<file path="src/rtl/hazard_controller.sv">
// Pipeline hazard controller: load-use, multi-cycle mul/div and branch-flush sequencing.
// Optional perf counters (stall_cycles, flush_events) enabled by defining HAZARD_PERF_CNT_EN.
module hazard_controller #(
    parameter int REG_ADDR_WIDTH = 5,
    parameter int FLUSH_CYCLES   = 1
) (
    input  logic                      clk,
    input  logic                      rst_n,
    input  logic                      id_valid,
    input  logic [REG_ADDR_WIDTH-1:0] id_rs1_addr,
    input  logic [REG_ADDR_WIDTH-1:0] id_rs2_addr,
    input  logic                      ex_valid,
    input  logic [REG_ADDR_WIDTH-1:0] ex_rd_addr,
    input  logic                      ex_mem_read,
    input  logic                      ex_branch_taken,
    input  logic                      md_start,
    input  logic                      md_done,
    input  logic                      dmem_ready,
    output logic                      stall_if,
    output logic                      stall_id,
    output logic                      stall_ex,
    output logic                      bubble_ex,
    output logic                      flush_if_id,
    output logic                      flush_id_ex,
    output logic [1:0]                state
`ifdef HAZARD_PERF_CNT_EN
    ,
    output logic [31:0]               stall_cycles,
    output logic [31:0]               flush_events
`endif
);
    localparam logic [1:0] RUN      = 2'd0;
    localparam logic [1:0] LOAD_USE = 2'd1;
    localparam logic [1:0] MD_WAIT  = 2'd2;
    localparam logic [1:0] FLUSH    = 2'd3;

    logic [1:0] state_q, state_d;
    logic [2:0] cnt_q, cnt_d;
    logic       load_use, branch, md_go;
    logic       s_if, s_id, s_ex, bub, f_ifid, f_idex;

    assign branch   = ex_valid & ex_branch_taken;
    assign md_go    = ex_valid & md_start;
    assign load_use = ex_valid & ex_mem_read & (ex_rd_addr != '0) & id_valid &
                      ((id_rs1_addr == ex_rd_addr) | (id_rs2_addr == ex_rd_addr));

    always_comb begin
        state_d = state_q;
        cnt_d   = cnt_q;
        s_if    = 1'b0;
        s_id    = 1'b0;
        s_ex    = 1'b0;
        bub     = 1'b0;
        f_ifid  = 1'b0;
        f_idex  = 1'b0;
        case (state_q)
            RUN: begin
                if (branch) begin
                    f_ifid  = 1'b1;
                    f_idex  = 1'b1;
                    cnt_d   = 3'(FLUSH_CYCLES);
                    state_d = FLUSH;
                end else if (md_go) begin
                    s_if = 1'b1;
                    s_id = 1'b1;
                    s_ex = 1'b1;
                    if (!md_done) state_d = MD_WAIT;
                end else if (load_use) begin
                    s_if    = 1'b1;
                    s_id    = 1'b1;
                    bub     = 1'b1;
                    state_d = LOAD_USE;
                end
            end
            LOAD_USE: begin
                if (dmem_ready) state_d = RUN;
                else begin
                    s_if = 1'b1;
                    s_id = 1'b1;
                    s_ex = 1'b1;
                end
            end
            MD_WAIT: begin
                if (md_done) state_d = RUN;
                else begin
                    s_if = 1'b1;
                    s_id = 1'b1;
                    s_ex = 1'b1;
                end
            end
            default: begin
                f_ifid = 1'b1;
                cnt_d  = cnt_q - 3'd1;
                if (cnt_q == 3'd1) state_d = RUN;
            end
        endcase
    end

    // Gate with rst_n so outputs drop the instant reset asserts, whatever the inputs do.
    assign stall_if    = rst_n & s_if;
    assign stall_id    = rst_n & s_id;
    assign stall_ex    = rst_n & s_ex;
    assign bubble_ex   = rst_n & bub;
    assign flush_if_id = rst_n & f_ifid;
    assign flush_id_ex = rst_n & f_idex;
    assign state       = state_q;

    always_ff @(posedge clk or negedge rst_n) begin
        if (!rst_n) begin
            state_q <= RUN;
            cnt_q   <= 3'd0;
        end else begin
            state_q <= state_d;
            cnt_q   <= cnt_d;
        end
    end

`ifdef HAZARD_PERF_CNT_EN
    always_ff @(posedge clk or negedge rst_n) begin
        if (!rst_n) begin
            stall_cycles <= 32'd0;
            flush_events <= 32'd0;
        end else begin
            if (stall_if) stall_cycles <= stall_cycles + 32'd1;
            if (state_q == RUN && branch) flush_events <= flush_events + 32'd1;
        end
    end
`endif
endmodule

</file>
<file path="config.mk">
export PLATFORM = ihp-sg13g2
export DESIGN_NAME = hazard_controller
export DESIGN_NICKNAME = d
export VERILOG_FILES = /design/src/rtl/hazard_controller.sv
export SDC_FILE = /design/constraint.sdc
export NUM_CORES = 1
export LEC_CHECK = 0
export BUFFER_PORTS_ARGS = -buffer_cell sg13g2_buf_2
export CAP_MARGIN = 30
export CORE_AREA = 20 20 83 86
export CTS_CLUSTER_DIAMETER = 80
export DETAILED_ROUTE_END_ITERATION = 16
export DIE_AREA = 0 0 103 106
export PLACE_DENSITY = 0.49
export SLEW_MARGIN = 20
export SYNTH_ARGS = -nofsm -noshare
export SYNTH_HDL_FRONTEND = slang
export SYNTH_SLANG_ARGS = --single-unit
</file>
<file path="constraint.sdc">
create_clock -name clk -period 1.1 [get_ports clk]
set_input_delay 0.22 -clock clk [delete_from_list [all_inputs] [get_ports clk]]
set_output_delay 0.22 -clock clk [all_outputs]
set_load 0.01 [all_outputs]
</file>
==> impl_results.md, run 1 <==
* Total die area at 10900 µm²
* Hpwl dp at 2160 µm
* Switching Fraction at 32.6%
* Most frequent cells in the layout: buf_2, xor2_1, buf_1, o21ai_1, inv_1
* I/O Pins at 32
* RSZ-0062 raised after global routing: true
* Status: complete, but fails checks
* Final setup fails at 2
* GRT Metal3 Usage at 4.25%
* TritonCTS buffer count at 3
* Crit path required time at 0.88 ns
* Worst setup slack after layout at -0.00483 ns
* Clock Power Share at 9.8%
* Clock sinks at 5
* Metal4 WL post-DR at 11 µm
* Number of warnings issued by yosys at 1
* Starting DRC count in detailed routing at 38
* Fmax at 905 MHz
* CTS tree: built
* Tightest Pin Transition at 0.163 ns
* Tcrit/Tclk final at 100%
* Area contributors post-synth: dfrbpq_1, xor2_1, o21ai_1
* Global route hottest layer: Metal2
* Total gr overflow at 0
* GR Layer Usage Metal2 at 9.43%
* Fill cells at 266
* Non-Filler Instances at 115
* Well Taps at 0
* Largest net degree at the start of global routing at 9
* Largest area contributor in the netlist: dfrbpq_1
* Seq/Total Area, Yosys at 25.3%
* Relative slew slack at 93.5%
* Post-synthesis sequential element count at 5
* DRT Pass-1 Iters at 4
* Cell Pwr Density at 740 nW/µm²
* Clock Skew at 0.00559 ns
* CP Class: in2out
* Finished Core Util at 37.3%
* Drt drc at 0
* Vias/cell at 4.91
* First-pass GRT wire length at 3730 µm
* Post-route ant nets at 0
* Overall Power at 1.04 mW
* Initial Util at 25.6%
* Share of cells above drive strength 1 at 40.0%
* Final min period at 1.10 ns
* Vias at 565
* Port-buffer cells at 31
* Mean Syn Cell Area at 13.8 µm²
* Max-fanout violation count at 0
* Vias in the first global route at 621
* Initial antenna violation count at 0
* Mapped Cells at 70
* Ant. Diodes at 0
* Placed insts at 109
* Hold-fix buffers, CTS at 0
* CP Launch Type: input pin
* DIE HEIGHT at 106 µm
* Failing checks: setup timing
* Die W at 103 µm
* Metal3 WL at 886 µm
* Worst hold margin at 0.260 ns
* Worst vdd ir at 1.66 mV
* Area delta synth->final at 45.4%
* Worst setup EP type: primary output
* Max Slew Vio Count at 0
* Wl on Metal2 at 1610 µm
* Post-DR wirelength/cell at 21.8 µm
* Max Fanout on Critical Path at 3
* Max cap viols at 0
* Clk pin slew, worst setup/hold paths at 0.03 ns
* Commonest non-fill, non-tap cell in the layout: buf_2
* GRT Total Usage at 3.22%
* Root Driver: buf_2
* Area share of the largest cell type after synthesis at 25.3%
* Psw at 0.339 mW
* Post-synthesis instance area at 967 µm²
* Final Hold Viols at 0
* HP Class: in2reg
* Netlist cell types at 24
* Gate power share at 48.2%
* Core Footprint at 3770 µm²
* Arrival time worst endpoint at 0.88 ns
* Drt total wl at 2510 µm
* Grt Metal4 use at 0%
* # rows at 16
* Synth Flop Type: dfrbpq_1
* Syn nets at 94
* Cell-internal power at 0.701 mW
* Flop pwr share at 42.1%
* Skew-Pair Late Insertion Delay at 0.14 ns
* Bufs on Longest Clock Path at 2
* Static Leak at 153 nW
* NumNets Final at 140
* Gpl congestion at 0.496
* H-Tree Depth at 1
-- registers in the layout, indices dropped and copies added, names as in the netlist --
register and flops:
state 2, cnt_q 3
-- metal layers --
layer   part of all wire (%)  vias to the layer above
Metal5                     0                        -
Metal4                  0.44                        0
Metal3                    35                        6
Metal2                    64                      225
Metal1                     -                      334
-- worst paths after layout --
check | cells after the start | slack [ns] | to | from
max in group asynchronous | 2 | 0.60 | state[0]$_DFFE_PN0P_ | rst_n
max | 7 | -0.005 | stall_id | ex_rd_addr[2]
min | 3 | 0.26 | state[1]$_DFFE_PN0P_ | ex_valid
max reg2reg | 5 | 0.22 | cnt_q[2]$_DFFE_PN0P_ | state[0]$_DFFE_PN0P_
min reg2reg | 2 | 0.32 | cnt_q[2]$_DFFE_PN0P_ | cnt_q[2]$_DFFE_PN0P_
min in group asynchronous | 2 | 0.47 | cnt_q[2]$_DFFE_PN0P_ | rst_n
-- cells in the mapped netlist (2+ instances only) --
cell,count
nor3_1,3
xor2_1,10
nand3b_1,2
xnor2_1,3
nand2_1,2
nand2b_1,2
nand4_1,2
a21o_1,2
a21oi_1,3
a22oi_1,2
nor2_1,6
o21ai_1,8
nor2b_1,4
inv_1,4
dfrbpq_1,5
nand3_1,4
-- cells by family after synthesis --
logic type / after synthesis / share of synthesized area, %
compound gates: 15 / 15.2
xor+xnor: 13 / 19.5
buf+inv: 7 / 10.1
flops: 5 / 25.3
mux: 1 / 1.88
simple gates: 29 / 28.0
-- power groups by stage --
stage | Clock, mW | Sequential (mW) | Combinational [mW]
after floorplan | 0 | 0.421 | 0.398
after global placement | 0 | 0.429 | 0.467
after detailed placement | 0 | 0.428 | 0.470
after CTS | 0.105 | 0.433 | 0.481
after global routing | 0.114 | 0.446 | 0.559
final | 0.102 | 0.437 | 0.501
-- layout make-up --
type / instances / area [µm²] / area share, %
Clock inverter: 1 / 5.44 / 0.387
Multi-Input combinational cell: 58 / 662 / 47.1
Timing Repair Buffer: 44 / 441 / 31.4
Inverter: 4 / 21.8 / 1.55
Clock buffer: 3 / 27.2 / 1.94
Sequential cell: 5 / 249 / 17.7
-- what timing repair did --
action / CTS / global route
endpoints found under the setup margin: 3 / 6
endpoints found under the hold margin: 0 / 0
resized for setup: 6 / 10
pin swaps: 6 / 8
setup buffers: 0 / 2
-- worst max-delay path, cell delays in order --
cell and delay, ns:
buf_8 0.06, buf_1 0.07, xor2_1 0.09, nor2_1 0.08, a22oi_1 0.08, o21ai_1 0.16, buf_2 0.13
-- through the flow --
| step | setup TNS [ns] | setup WS (ns) | area (µm²) |
|---|---|---|---|
| after floorplan | 0 | 0.0272 | 967 |
| after global placement | -0.0267 | -0.00952 | 1250 |
| after detailed placement | -0.0764 | -0.0398 | 1250 |
| after CTS | -0.00947 | -0.00661 | 1330 |
| after global routing | -0.223 | -0.0709 | 1410 |
| final | -0.00600 | -0.00483 | 1410 |
No activity file was read; power rests on OpenSTA's default activity.
==> run 2, diff against run 1 <==
CTS_BUF_LIST = sg13g2_buf_4   (was default)
==> impl_results.md, run 2 (synthesis gave the netlist of run 1 again) <==
* Fmax at 899 MHz
* Vias at 579
* Largest net degree at the start of global routing at 9
* Reg2reg end: cnt_q[2]$_DFFE_PN0P_
* I/O Pins at 32
* Ant. Diodes at 0
* Clk pin slew, worst setup/hold paths at 0.03 ns
* Hpwl dp at 2160 µm
* TritonCTS buffer count at 3
* Worst-path cell chain: nor2b_1 > mux2_1 > o21ai_1 > o21ai_1 > buf_2
* Reg2Reg Depth at 5
* Initial antenna violation count at 0
* Crit path top cell by count: o21ai_1
* HP Class: in2reg
* Arrival time worst endpoint at 0.89 ns
* CTS tree: built
* Failing checks: setup timing
* Final setup fails at 2
* Well Taps at 0
* Max reg flops at 3
* Master of the slowest instance on the critical path: dfrbpq_2
* Hold endpoint: state[1]$_DFFE_PN0P_
* NumNets Final at 144
* Worst r2r src: state[0]$_DFFE_PN0P_
* H-Tree Depth at 1
* RSZ-0062 raised after global routing: true
* CP Class: reg2out
* DRT Pass-1 Iters at 4
* # rows at 16
* Design Area, Final at 1480 µm²
* Worst vdd ir at 1.78 mV
* Initial Util at 25.6%
* Clock Skew at 0.00242 ns
* Tcrit/Tclk final at 101%
* Worst setup EP type: primary output
* Post-DP Area at 1250 µm²
* First-pass GRT wire length at 3900 µm
* Most frequent cells in the layout: buf_2, buf_1, xor2_1, o21ai_1, inv_1
* Total gr overflow at 0
* Min-delay src: md_done
* Cell Pwr Density at 742 nW/µm²
* Reg2reg setup slack at 0.21 ns
* Static Leak at 151 nW
* Starting DRC count in detailed routing at 39
* Drt drc at 0
* Bufs on Longest Clock Path at 2
* Tightest Pin Transition at 0.167 ns
* CP bufs+invs at 1
* Post-route ant nets at 0
* Total die area at 10900 µm²
* Crit path required time at 0.88 ns
* Skew-Pair Late Insertion Delay at 0.16 ns
* Max Fanout on Critical Path at 7
* Port-buffer cells at 31
* Vias in the first global route at 641
* Gpl congestion at 0.496
* GRT Total Usage at 3.38%
* Share of cells above drive strength 1 at 39.5%
* Post-DR wirelength/cell at 22.2 µm
* Vias/cell at 4.87
* Largest register by flop count: cnt_q
* Commonest non-fill, non-tap cell in the layout: buf_2
* Area delta synth->final at 53.3%
* Status: complete, but fails checks
* Final min period at 1.11 ns
* Pre-CTS WS at -0.0398 ns
* Worst setup slack after layout at -0.0122 ns
* Root Driver: buf_4
* Relative slew slack at 93.3%
* Clock sinks at 5
* DIE HEIGHT at 106 µm
* CP max stage delay at 0.21 ns
* CP Launch Type: register
* Top delay family on crit path: compound AO/OA/AOI/OAI gates
* Max cap viols at 0
* Fill cells at 259
* Die W at 103 µm
* Core Footprint at 3770 µm²
* Drt total wl at 2640 µm
* Final Hold Viols at 0
* TNS Setup at -0.0201 ns
* Max Slew Vio Count at 0
* Max-fanout violation count at 0
* Finished Core Util at 39.3%
* Hold depth at 4
==> run 2: worst max path at each step <==
stage | from | endpoint | slack (ns) | cells after the start
2_1_floorplan | state[0]$_DFFE_PN0P_ | stall_if | 0.03 | 5
3_3_place_gp | ex_valid | stall_id | -0.01 | 6
3_5_place_dp | ex_valid | stall_id | -0.04 | 6
4_1_cts | state[0]$_DFFE_PN0P_ | stall_id | -0.02 | 5
5_1_grt | ex_mem_read | stall_id | -0.09 | 6
6_report | state[0]$_DFFE_PN0P_ | stall_id | -0.01 | 5
==> run 2: cell type report <==
type                       instances  area [µm²]  share of cell area, %
sequential                         5         249                   16.8
clock buffer                       3        43.5                   2.94
timing repair buffer              48         501                   33.8
inverter                           4        21.8                   1.47
multi-input combinational         58         662                   44.7
clock inverter                     1        5.44                  0.367
==> run 2: worst min-delay path, cell delays in order <==
cell,delay [ns]
buf_2,0.06
nor2_1,0.04
nor2b_1,0.06
o21ai_1,0.05
==> run 2: routing by layer <==
| metal | GRT usage, % | vias up | wire length (µm) |
|---|---|---|---|
| Metal1 | - | 344 | - |
| Metal2 | 10.1 | 231 | 1710 |
| Metal3 | 4.34 | 4 | 919 |
| Metal4 | 0 | 0 | 10 |
| Metal5 | 0 | - | 0 |
==> run 2: power breakdown <==
part | total [mW] | internal (mW) | switching (mW)
Combinational | 0.513 | 0.279 | 0.234
Clock | 0.149 | 0.102 | 0.0474
Sequential | 0.437 | 0.374 | 0.0636
Total | 1.10 | 0.754 | 0.345
==> run 2: through the flow <==
step	power, mW	hold slack [ns]	std cells
floorplan	0.819	0.290	70
global route	1.18	0.338	119
CTS	1.07	0.264	118
global placement	0.897	0.308	109
detailed placement	0.898	0.311	109
finish	1.10	0.314	119
==> run 2: repair_timing <==
item                       4_1_cts  5_1_grt
setup buffers                    5        2
pin swaps                        5        9
gates cloned                     0        0
hold buffers                     0        0
resized for setup                5       12
setup endpoints to repair        3        7
